==> src/rtl/operand_pkg.sv <==
// Shared encodings and default widths for the operand-A fetch stage.
package operand_pkg;

    localparam int XLEN_DEF = 32;
    localparam int RA_W_DEF = 5;

    localparam logic [1:0] SEL_RS  = 2'd0;
    localparam logic [1:0] SEL_IMU = 2'd1;
    localparam logic [1:0] SEL_IMZ = 2'd2;
    localparam logic [1:0] SEL_PC  = 2'd3;

    localparam logic [1:0] SRC_NONE = 2'd0;
    localparam logic [1:0] SRC_RF   = 2'd1;
    localparam logic [1:0] SRC_EX   = 2'd2;
    localparam logic [1:0] SRC_MEM  = 2'd3;

endpackage

==> src/rtl/fwd_resolve.sv <==
// Resolves the rs1 value against the EX and MEM bypass channels.
import operand_pkg::*;

module fwd_resolve #(
    parameter int XLEN = XLEN_DEF,
    parameter int RA_W = RA_W_DEF
) (
    input  logic [RA_W-1:0] rs_addr,
    input  logic [XLEN-1:0] rs_data,
    input  logic            ex_valid,
    input  logic [RA_W-1:0] ex_addr,
    input  logic [XLEN-1:0] ex_data,
    input  logic            mem_valid,
    input  logic [RA_W-1:0] mem_addr,
    input  logic [XLEN-1:0] mem_data,
    output logic [XLEN-1:0] res_data,
    output logic [1:0]      res_src
);

    logic rs_zero;
    logic ex_hit;
    logic mem_hit;

    // x0 never matches, so a bypass tagged with address 0 is inert
    assign rs_zero = (rs_addr == '0);
    assign ex_hit  = ex_valid && (ex_addr != '0) && (ex_addr == rs_addr);
    assign mem_hit = mem_valid && (mem_addr != '0) && (mem_addr == rs_addr);

    always_comb begin
        res_data = rs_data;
        res_src  = SRC_RF;
        if (rs_zero) begin
            res_data = '0;
            res_src  = SRC_NONE;
        end else if (ex_hit) begin
            res_data = ex_data;
            res_src  = SRC_EX;
        end else if (mem_hit) begin
            res_data = mem_data;
            res_src  = SRC_MEM;
        end
    end

endmodule

==> src/rtl/operand_a_stage.sv <==
// Operand-A source select with bypass and a single-entry valid/ready register.
import operand_pkg::*;

module operand_a_stage #(
    parameter int XLEN = XLEN_DEF,
    parameter int RA_W = RA_W_DEF
) (
    input  logic            clk,
    input  logic            reset,
    input  logic            in_valid,
    output logic            in_ready,
    input  logic [1:0]      in_sel,
    input  logic [RA_W-1:0] in_rs_addr,
    input  logic [XLEN-1:0] in_rs_data,
    input  logic [XLEN-1:0] in_imz,
    input  logic [XLEN-1:0] in_imu,
    input  logic [XLEN-1:0] in_pc,
    input  logic            fwd_ex_valid,
    input  logic [RA_W-1:0] fwd_ex_addr,
    input  logic [XLEN-1:0] fwd_ex_data,
    input  logic            fwd_mem_valid,
    input  logic [RA_W-1:0] fwd_mem_addr,
    input  logic [XLEN-1:0] fwd_mem_data,
    input  logic            flush,
    output logic            out_valid,
    input  logic            out_ready,
    output logic [XLEN-1:0] out_data,
    output logic [1:0]      out_src
);

    logic [XLEN-1:0] rs_val;
    logic [1:0]      rs_src;
    logic [XLEN-1:0] sel_data;
    logic [1:0]      sel_src;

    logic            valid_d, valid_q;
    logic [XLEN-1:0] data_d, data_q;
    logic [1:0]      src_d, src_q;
    logic            accept;

    fwd_resolve #(
        .XLEN(XLEN),
        .RA_W(RA_W)
    ) u_fwd (
        .rs_addr  (in_rs_addr),
        .rs_data  (in_rs_data),
        .ex_valid (fwd_ex_valid),
        .ex_addr  (fwd_ex_addr),
        .ex_data  (fwd_ex_data),
        .mem_valid(fwd_mem_valid),
        .mem_addr (fwd_mem_addr),
        .mem_data (fwd_mem_data),
        .res_data (rs_val),
        .res_src  (rs_src)
    );

    always_comb begin
        sel_data = rs_val;
        sel_src  = rs_src;
        unique case (in_sel)
            SEL_RS: begin
                sel_data = rs_val;
                sel_src  = rs_src;
            end
            SEL_IMU: begin
                sel_data = in_imu;
                sel_src  = SRC_NONE;
            end
            SEL_IMZ: begin
                sel_data = in_imz;
                sel_src  = SRC_NONE;
            end
            SEL_PC: begin
                sel_data = in_pc;
                sel_src  = SRC_NONE;
            end
        endcase
    end

    assign in_ready = !valid_q || out_ready;
    assign accept   = in_valid && in_ready;

    // flush wins over both a new load and a drain
    always_comb begin
        valid_d = valid_q;
        data_d  = data_q;
        src_d   = src_q;
        if (flush) begin
            valid_d = 1'b0;
        end else if (accept) begin
            valid_d = 1'b1;
            data_d  = sel_data;
            src_d   = sel_src;
        end else if (out_ready) begin
            valid_d = 1'b0;
        end
    end

    always_ff @(posedge clk or posedge reset) begin
        if (reset) begin
            valid_q <= 1'b0;
            data_q  <= '0;
            src_q   <= SRC_NONE;
        end else begin
            valid_q <= valid_d;
            data_q  <= data_d;
            src_q   <= src_d;
        end
    end

    assign out_valid = valid_q;
    assign out_data  = data_q;
    assign out_src   = src_q;

endmodule

==> config.mk <==
export PLATFORM = ihp-sg13g2
export DESIGN_NAME = operand_a_stage
export DESIGN_NICKNAME = d
export VERILOG_FILES = /design/src/rtl/operand_pkg.sv /design/src/rtl/fwd_resolve.sv /design/src/rtl/operand_a_stage.sv
export SDC_FILE = /design/constraint.sdc
export NUM_CORES = 1
export LEC_CHECK = 0
export ABC_AREA = 1
export BUFFER_PORTS_ARGS = -buffer_cell sg13g2_buf_1
export CORE_AREA = 18 18 170 173
export DETAILED_ROUTE_END_ITERATION = 10
export DIE_AREA = 0 0 188 191
export GPL_TIMING_DRIVEN = 0
export HOLD_SLACK_MARGIN = 0.15
export PLACE_DENSITY_LB_ADDON = 0.15
export SYNTH_ARGS = -nofsm -noshare
export SYNTH_HDL_FRONTEND = slang
export SYNTH_SLANG_ARGS = --single-unit
==> constraint.sdc <==
create_clock -name clk -period 2.4 [get_ports clk]
set_input_delay 0.12 -clock clk [delete_from_list [all_inputs] [get_ports clk]]
set_output_delay 0.12 -clock clk [all_outputs]
set_load 0.01 [all_outputs]
==> results of run 1 <==
==> worst max-delay path, cell delays in order <==
cell and delay [ns]:
dlygate4sd3_1 0.37, buf_1 0.09, nor2_2 0.10, buf_8 0.10, nand2_2 0.05, nor2_2 0.22, buf_8 0.15, buf_1 0.17
nand3_1 0.18, nand2_2 0.05
==> final timing paths <==
kind / startpoint / end / slack (ns) / cells after the start
worst max-delay path: flush / out_data[29]$_DFFE_PP0P_ / 0.85 / 10
worst min-delay path: in_rs_data[7] / out_data[7]$_DFFE_PP0P_ / 0.19 / 4
worst max register to register: out_valid$_DFFE_PP0P_ / out_data[29]$_DFFE_PP0P_ / 0.95 / 10
worst min register to register: out_src[1]$_DFFE_PP0P_ / out_src[1]$_DFFE_PP0P_ / 0.30 / 2
max in group asynchronous: reset / out_data[12]$_DFFE_PP0P_ / 1.55 / 5
min in group asynchronous: reset / out_data[22]$_DFFE_PP0P_ / 0.31 / 3
==> logic make-up (layout without fill, tap and decap cells) <==
family,after synthesis,in the layout
simple gates,405,405
buf+inv,120,433
flops,35,35
compound gates,34,34
xor+xnor,5,5
==> power breakdown <==
group	internal [µW]	switching (µW)
Sequential	894	26.2
Combinational	243	274
Clock	281	172
Total	1420	473
==> per-stage QoR <==
step / util (%) / hold WS [ns] / cells
6_report: 40.0 / 0.189 / 912
3_5_place_dp: 38.8 / 0.265 / 896
2_1_floorplan: - / 0.173 / 599
4_1_cts: 40.0 / 0.177 / 912
5_1_grt: 40.0 / 0.187 / 912
3_3_place_gp: 37.4 / 0.255 / 850
==> cell usage in the layout (no fill, tap or decap), drive strengths merged <==
cell type    synthesis  final
buf                 42    348
nor2b               12     12
a21oi                2      2
nand2              175    175
nand2b              66     66
nand3               35     35
a22oi               29     29
and3                29     29
nor3                32     32
nand4               32     32
xor2                 3      3
a21o                 1      1
nor2                21     21
inv                 78     83
xnor2                2      2
dfrbpq              35     35
o21ai                2      2
nor4                 3      3
dlygate4sd3          0      2
==> flip-flops by register name (all words and copies together) (netlist names) <==
signal     cells
out_data      32
out_src        2
out_valid      1
==> cell type report <==
cell class | instances | area, µm²
Inverter | 78 | 439
Sequential cell | 35 | 1710
Timing Repair Buffer | 299 | 2190
Multi-Input combinational cell | 444 | 4100
Clock inverter | 5 | 27.2
Buffer | 42 | 495
Fill cell | 1604 | 13800
Clock buffer | 9 | 212
==> routing by layer <==
layer	global-route usage, %	vias up
Metal1	-	2584
Metal2	23.2	2084
Metal4	0.314	0
Metal5	0	-
Metal3	16.1	83
==> what timing repair did <==
action / in CTS / in global routing
endpoints found under the hold margin: 1 / 0
hold buffers: 2 / 0
gates resized for setup: 0 / 0
==> run metrics, run 1 <==
outcome finished clean; clock tree root driver cell buf_8; maximum clock path buffer count 2; CTS buffer count 9; drt drc 0; Slew Limit Fails 0; skew final 0.00216 ns; # rows 40; worst skew pair latency 0.17 ns; synthesized area per cell 11.3 µm²; Tot Pwr 1890 µW; Post-synth top flop dfrbpq_1; postcts setup bufs 0; DRT iter0 DRCs 289; FMAX 646 MHz; crit start category primary input; via count 4,751; Leakage slightly below 0.9 µW; Routed Antenna Nets 0; Detailed Routing Iterations Pass 1 4; core area 22,900 µm²; Syn Inst Count roughly 600; # Taps 0; global-route wire length before repair 37,600 µm; RSZ-0062 raised after global routing false; layout cell share with drive strength beyond 1 9.65%; pwr/cell area 206 nW/µm²; CTS tree built; vias per cell approximately 5.2; Worst VDD drop roughly 4.3 mV; Top Metal Used Metal4; post-synthesis sequential area ratio between 20% and 30%; worst min path class in2reg; Post-Route Setup TNS 0 ns; max-fanout violation count 0; Placed Area 8910 µm²; die height ~190 µm; complex-gate fraction of the synthesized area around 5.4%; Ys Warns 1; post-synthesis cell area roughly 6800 µm²; Worst Path Required between 2 and 2.5 ns; Area growth, synth to finish 35.9%; Routed WL per cell 28.9 µm; ant diodes 0; Synth top cells by count nand2_1 (138), inv_1 (74), nand2b_1 (65); post-synthesis cell type count 27; Slew @ Worst Pin 0.274 ns; H-tree depth 3; Metal3 wire len 12,300 µm; relative slew slack 89.1%; Final Cell Area 9180 µm²; largest net degree at the start of global routing 9; Maximum Capacitance Violations 0; share of the synthesized area in the top cell type 25.4%; WP data arrival 1.60 ns; XOR/XNOR Fraction of Synth Area 1.07%; Detail Placement HPWL approximately 23,000 µm; min cycle time layout between 1.5 and 2 ns; nets@finish 1,125; Overflow after GRT 0; FF+latch count, synth 35; number of I/O pins ~250; Area contributors post-synth dfrbpq_1 (25%), nand2_1 (15%), nand2b_1 (8.7%); DIE AREA 35,900 µm²; Metal4 wire len 1190 µm; total track usage 9.69%; initial antenna violation count 0; Max FO, Critical Path 8; vias in the first global route 5,124; largest family of logic cells by synthesized area simple AND/OR/NAND/NOR gates; total wire length 26,300 µm; multiplexer share of the synthesized area 0%; Starting Density 29.4%; post-route clock period utilization 64.5%; Clk pin slew, worst setup/hold paths 0.03 ns; simple-gate share of the synthesized area a little over half; final setup violation count 0; Post-Place Worst Slack 0.820 ns; count leader, synth nand2_1; Die Width 188 µm; Metal2 Wirelength 12,900 µm; Setup crit end kind flop; syn nets 815; CTS Sinks 35; CP Class in2reg; area leader, netlist dfrbpq_1; final worst slack 0.852 ns; GP Congestion about 0.60; final hold vios 0; port bufs 251
No activity file was read; power rests on OpenSTA's default activity.
==> run 2: changes to the inputs <==
- clock period: 2.4 -> 1.6 ns (I/O delays scaled with it)
==> run 2 against run 1 <==
  * Wire length grew 0.40%
  * Die area stayed put
  * Worst setup slack got worse by 0.75 ns
  * Critical endpoint unchanged
  * Largest cell class unchanged
  * Count of clock-buffer cells in the layout is the same
  * Critical path type unchanged
==> run metrics, run 2 (synthesized netlist as in run 1, its figures left out) <==
Post-Place Worst Slack 0.0598 ns (was 0.820 ns); origin of the critical flop-to-flop path out_valid$_DFFE_PP0P_ (unchanged); hold path startpoint in_rs_data[6] (was in_rs_data[7]); worst min path class in2reg (unchanged); largest net degree at the start of global routing 9 (unchanged); total track usage 9.73% (was 9.69%); Detailed Routing Iterations Pass 1 4 (unchanged); Maximum Capacitance Violations 0 (unchanged); Routed WL per cell 28.4 µm (was 28.9 µm); final worst slack 0.0991 ns (was 0.852 ns); Clk pin slew, worst setup/hold paths 0.03 ns (about the same); Slew @ Worst Pin 0.255 ns (was 0.274 ns); core area 22,900 µm² (unchanged); postcts setup bufs 0 (unchanged); H-tree depth 3 (unchanged); crit start category primary input (unchanged); path depth of the worst reg2reg path 10 (unchanged); Slew Limit Fails 0 (unchanged); Psw 716 µW (was 473 µW); nets@finish 1,143 (was 1,125); layout cell share with drive strength beyond 1 9.46% (was 9.65%); WP data arrival 1.55 ns (was 1.60 ns); Leakage 0.864 µW (was 0.876 µW); Worst path top cell family by delay buffers and inverters (unchanged); ant diodes 0 (unchanged); DRT iter0 DRCs 260 (was 289); Detail Placement HPWL 23,300 µm (unchanged); Metal4 wire len 940 µm (was 1190 µm); Sw Ratio 25.0% (about the same); clock tree root driver cell buf_8 (unchanged); RSZ-0062 raised after global routing false (unchanged); DIE AREA 35,900 µm² (unchanged); Setup crit end kind flop (unchanged); sequential share of power 48.1% (was 48.6%); Worst Hold End out_data[6]$_DFFE_PP0P_ (was out_data[7]$_DFFE_PP0P_); crit path buf inv count 5 (unchanged); vias in the first global route 5,190 (was 5,124); commonest non-fill, non-tap cell in the layout buf_1 (unchanged); Slowest-stage cell, CP dlygate4sd3_1 (unchanged); Critical Path Max Stage Delay 0.37 ns (about the same); drt drc 0 (unchanged); Seq. cell area 1710 µm² (unchanged); CP Class in2reg (unchanged); Top Metal Used Metal4 (unchanged); multi-input logic area 4100 µm² (unchanged); # Taps 0 (unchanged); Post-Route Setup TNS 0 ns (unchanged); skew final 0.00201 ns (was 0.00216 ns); Metal3 wire len 12,300 µm (about the same); outcome finished clean (unchanged); Starting Density 29.4% (unchanged); CTS Sinks 35 (unchanged); max FFs per register 32 (unchanged); Worst VDD drop 6.44 mV (was 4.29 mV); CTS tree built (unchanged); final hold vios 0 (unchanged); number of I/O pins 252 (unchanged); Overflow after GRT 0 (unchanged); maximum clock path buffer count 2 (unchanged); Metal2 Wirelength 13,200 µm (was 12,900 µm); CTS buffer count 9 (unchanged); pwr/cell area 303 nW/µm² (was 206 nW/µm²); Max FO, Critical Path 8 (unchanged); worst reg-to-reg setup slack 0.16 ns (was 0.95 ns); total wire length 26,400 µm (was 26,300 µm); max-fanout violation count 0 (unchanged); final setup violation count 0 (unchanged); initial antenna violation count 0 (unchanged); worst skew pair latency 0.17 ns (about the same); # rows 40 (unchanged); Routed Antenna Nets 0 (unchanged); die height 191 µm (unchanged); Comb pwr share 28.1% (was 27.4%); fillers 1,587 (was 1,604); min cycle time layout 1.50 ns; Area growth, synth to finish 40.3% (was 35.9%); worst hold stages 4 (unchanged); relative slew slack 89.8% (was 89.1%); GP Congestion 0.600 (unchanged); port bufs 251 (unchanged); crit path cell chain dlygate4sd3_1 -> buf_1 -> nor2_2 -> buf_8 -> nand2_2 -> nor2_2 -> buf_8 -> buf_1 -> nand3_1 -> nand2_2 (unchanged); FMAX 666 MHz; global-route wire length before repair 37,900 µm (was 37,600 µm); power share of the clock group 23.8% (was 24.0%); Reg-to-Reg End out_data[29]$_DFFE_PP0P_ (unchanged); via count 4,816 (was 4,751); vias per cell 5.18 (was 5.21); Int Pwr 2150 µW (was 1420 µW); most frequent cells in the layout buf_1 (313), nand2_1 (138), inv_1 (79) (unchanged); Worst Path Required 1.65 ns (was 2.45 ns); post-route clock period utilization 93.8%; Die Width 188 µm (unchanged)
-- run 2: cell types whose count changed in the layout (fill, tap and decap cells not counted) --
| cell | before | now |
|---|---|---|
| dlygate4sd3_1 | 2 | 20 |
-- run 2: routing by layer --
| layer | up-vias | global-route usage, % |
|---|---|---|
| Metal1 | 2619 | - |
| Metal2 | 2127 | 23.4 |
| Metal3 | 70 | 16.1 |
| Metal4 | 0 | 0.314 |
| Metal5 | - | 0 |
-- run 2: power by group through the flow --
stage | clock, µW | combinational, µW | sequential, µW
floorplan | 0 | 395 | 1420
global placement | 0 | 752 | 1390
detailed placement | 0 | 782 | 1390
CTS | 696 | 817 | 1380
global route | 736 | 898 | 1390
finish | 683 | 805 | 1380
-- run 2: stage by stage --
stage | utilization [%] | total power (µW) | cells | instance area [µm²] | hold slack, ns
6_report | 41.3 | 2870 | 930 | 9470 | 0.159
5_1_grt | 41.3 | 3020 | 930 | 9470 | 0.159
4_1_cts | 41.3 | 2890 | 930 | 9470 | 0.150
3_5_place_dp | 38.8 | 2170 | 896 | 8910 | 0.225
3_3_place_gp | 37.4 | 2140 | 850 | 8570 | 0.215
2_1_floorplan | - | 1810 | 599 | 6750 | 0.133
-- run 2: worst max-delay path by stage --
| stage | endpoint | cells after the start | startpoint | slack [ns] |
|---|---|---|---|---|
| after floorplan | out_data[0]$_DFFE_PP0P_ | 9 | out_valid$_DFFE_PP0P_ | 0.60 |
| after global placement | out_data[13]$_DFFE_PP0P_ | 2 | reset | 0.29 |
| after detailed placement | out_data[31]$_DFFE_PP0P_ | 12 | in_sel[0] | 0.06 |
| after CTS | out_data[29]$_DFFE_PP0P_ | 10 | flush | 0.08 |
| after global routing | out_data[29]$_DFFE_PP0P_ | 10 | flush | 0.02 |
| final | out_data[29]$_DFFE_PP0P_ | 10 | flush | 0.1 |
-- run 2: tightest hold or removal path, cell delays in order --
cell and delay (ns):
buf_1 0.05, nand2b_1 0.08, nand3_1 0.05, nand2_2 0.04
-- run 2: cell type report --
cell class / count / share of cell area (%)
inverter: 78 / 4.63
multi-input combinational: 444 / 43.3
clock buffer: 9 / 2.24
sequential: 35 / 18.1
buffer: 42 / 5.23
timing repair buffer: 317 / 26.2
clock inverter: 5 / 0.287
-- run 2: repair_timing --
action	CTS	global route
resized for setup	0	0
hold buffers	20	0
hold endpoints to repair	19	0
==> run 3: changes to the inputs <==
- REMOVE_ABC_BUFFERS: not set -> 1
==> run 3 against run 2 <==
  * Count of clock-buffer cells in the layout stayed put
  * First-iteration DRC count fell by 34%
  * Combinational power grew 2.6%
  * Global-route usage increased by 0.59 points
  * Hold slack gained 0.00080 ns
  * Critical endpoint is now out_data[28]$_DFFE_PP0P_
  * Final cell count decreased by 0.86%
  * Clock skew about the same
  * Final area shrank 0.94%
  * Critical path type unchanged
  * Sequential power about the same
  * Sequential share of layout area is 0.17 points higher
  * Utilization shrank 0.39 points
==> run metrics, run 3 (synthesized netlist as in run 1, its figures left out) <==
outcome finished clean (unchanged); Overflow after GRT 0 (unchanged); CP Class in2reg (unchanged); # rows 40 (unchanged); worst min path class in2reg (unchanged); worst skew pair latency 0.17 ns (about the same); Critical Path Max Stage Delay 0.16 ns (was 0.37 ns); final worst slack 0.160 ns (was 0.0991 ns); layout cell share with drive strength beyond 1 8.57% (was 9.46%); min cycle time layout 1.44 ns (was 1.50 ns); final setup violation count 0 (unchanged); Starting Density 29.4% (unchanged); Clk pin slew, worst setup/hold paths 0.03 ns (about the same); crit path buf inv count 7 (was 5); pwr/cell area 311 nW/µm² (was 303 nW/µm²); DIE AREA 35,900 µm² (unchanged); DRT iter0 DRCs 172 (was 260); CTS buffer count 9 (unchanged); drt drc 0 (unchanged); Routed WL per cell 30.7 µm (was 28.4 µm); port bufs 251 (unchanged); Placed Area 8620 µm² (was 8910 µm²); die height 191 µm (unchanged); Slew Limit Fails 0 (unchanged); global-route wire length before repair 40,300 µm (was 37,900 µm); worst setup path startpoint in_rs_addr[2] (was flush); final hold vios 0 (unchanged); CTS Sinks 35 (unchanged); fillers 1,605 (was 1,587); Die Width 188 µm (unchanged); Worst VDD drop 7.00 mV (was 6.44 mV); max-fanout violation count 0 (unchanged); commonest non-fill, non-tap cell in the layout buf_1 (unchanged); relative slew slack 88.4% (was 89.8%); post-route clock period utilization 90.0% (was 93.8%); Post-Place Worst Slack -0.590 ns (was 0.0598 ns); Worst path top cell family by delay buffers and inverters (unchanged); hold path startpoint in_rs_data[3] (was in_rs_data[6]); nets@finish 1,135 (was 1,143); most frequent cells in the layout buf_1 (305), nand2_1 (138), inv_1 (78) (was buf_1 (313), nand2_1 (138), inv_1 (79)); Detail Placement HPWL 23,300 µm (about the same); dpl cells 883 (was 896); via count 4,854 (was 4,816); FMAX 694 MHz (was 666 MHz); largest net degree at the start of global routing 9 (unchanged); Slowest-stage cell, CP buf_2 (was dlygate4sd3_1); Setup crit end kind flop (unchanged); WP data arrival 1.50 ns (was 1.55 ns); total wire length 28,300 µm (was 26,400 µm); # Taps 0 (unchanged); number of I/O pins 252 (unchanged); vias per cell 5.26 (was 5.18); Routed Antenna Nets 0 (unchanged); crit path cell chain buf_1 -> inv_1 -> nor2_1 -> nor2_1 -> nand2_1 -> nor2b_2 -> buf_4 -> buf_2 -> nand3_1 -> buf_1 -> buf_4 -> buf_2 -> nand2b_1 -> nand3_1 -> nand2_2 (was dlygate4sd3_1 -> buf_1 -> nor2_2 -> buf_8 -> nand2_2 -> nor2_2 -> buf_8 -> buf_1 -> nand3_1 -> nand2_2); clock tree root driver cell buf_8 (unchanged); origin of the critical flop-to-flop path out_valid$_DFFE_PP0P_ (unchanged); Maximum Capacitance Violations 0 (unchanged); Slew @ Worst Pin 0.291 ns (was 0.255 ns); CTS tree built (unchanged); core area 22,900 µm² (unchanged); total track usage 10.3% (was 9.73%); Max FO, Critical Path 8 (unchanged); Leakage 0.867 µW (was 0.864 µW); ant diodes 0 (unchanged); crit start category primary input (unchanged); H-tree depth 3 (unchanged); initial antenna violation count 0 (unchanged); max FFs per register 32 (unchanged); Worst Path Required 1.66 ns (was 1.65 ns); Detailed Routing Iterations Pass 1 4 (unchanged); non-filler cells, final 922 (was 930); Area growth, synth to finish 39.0% (was 40.3%); Final Cell Area 9390 µm² (was 9470 µm²); Post-Route Setup TNS 0 ns (unchanged); RSZ-0062 raised after global routing false (unchanged); maximum clock path buffer count 2 (unchanged); skew final 0.00249 ns (was 0.00201 ns); vias in the first global route 5,152 (was 5,190); GP Congestion 0.607 (was 0.600)
==> run 3: changes by cell type in the layout (fill, tap and decap cells not counted), sizes merged <==
cell         change
buf             -18
dlygate4sd3     +10
==> run 3: report_power, final <==
group | switching, µW | total [µW] | internal [µW]
registers | 39.0 | 1380 | 1340
logic | 438 | 826 | 387
clock network | 290 | 713 | 423
==> run 3: worst reg2reg max path: cells and delay by family, from the launching register on <==
kind | cells | stage delay (ns)
buffers and inverters | 4 | 0.62
DFF | 1 | 0.18
and+or+nand+nor | 7 | 0.48
==> run 3: through the flow <==
stage               power [µW]  util (%)  hold WS, ns
floorplan                 1780         -        0.133
global placement          2110      35.2        0.221
detailed placement        2160      37.6        0.223
CTS                       2940      41.0        0.150
global route              3070      40.9        0.159
finish                    2920      40.9        0.160
==> run 3: timing repair <==
item / 4_1_cts / 5_1_grt
setup buffers: 2 / 3
resized for setup: 22 / 2
hold endpoints to repair: 29 / 0
hold buffers: 30 / 0
pin swaps: 1 / 2
endpoints found under the setup margin: 32 / 20
cloned: 0 / 0
==> run 3: final timing paths <==
check | endpoint | slack [ns] | cells after the start
worst max register to register | out_data[2]$_DFFE_PP0P_ | 0.20 | 11
worst max-delay path | out_data[28]$_DFFE_PP0P_ | 0.16 | 15
worst min register to register | out_src[1]$_DFFE_PP0P_ | 0.29 | 2
max in group asynchronous | out_data[13]$_DFFE_PP0P_ | 0.71 | 5
min in group asynchronous | out_data[24]$_DFFE_PP0P_ | 0.26 | 3
worst min-delay path | out_data[3]$_DFFE_PP0P_ | 0.16 | 4
==> run 3: layout make-up <==
| class | count | area, µm² | area share [%] |
|---|---|---|---|
| clock buffers | 9 | 212 | 2.26 |
| repair buffers | 351 | 2890 | 30.8 |
| multi-input cells | 444 | 4100 | 43.7 |
| flip-flops and latches | 35 | 1710 | 18.3 |
| clock inverters | 5 | 27.2 | 0.290 |
| inverters | 78 | 441 | 4.70 |
==> run 3: per-layer routing <==
layer,routed length (µm),global-route usage [%],vias to the layer above
Metal1,-,-,2597
Metal2,14100,23.8,2195
Metal3,14000,18.1,62
Metal4,236,0,0
Metal5,0,0,-
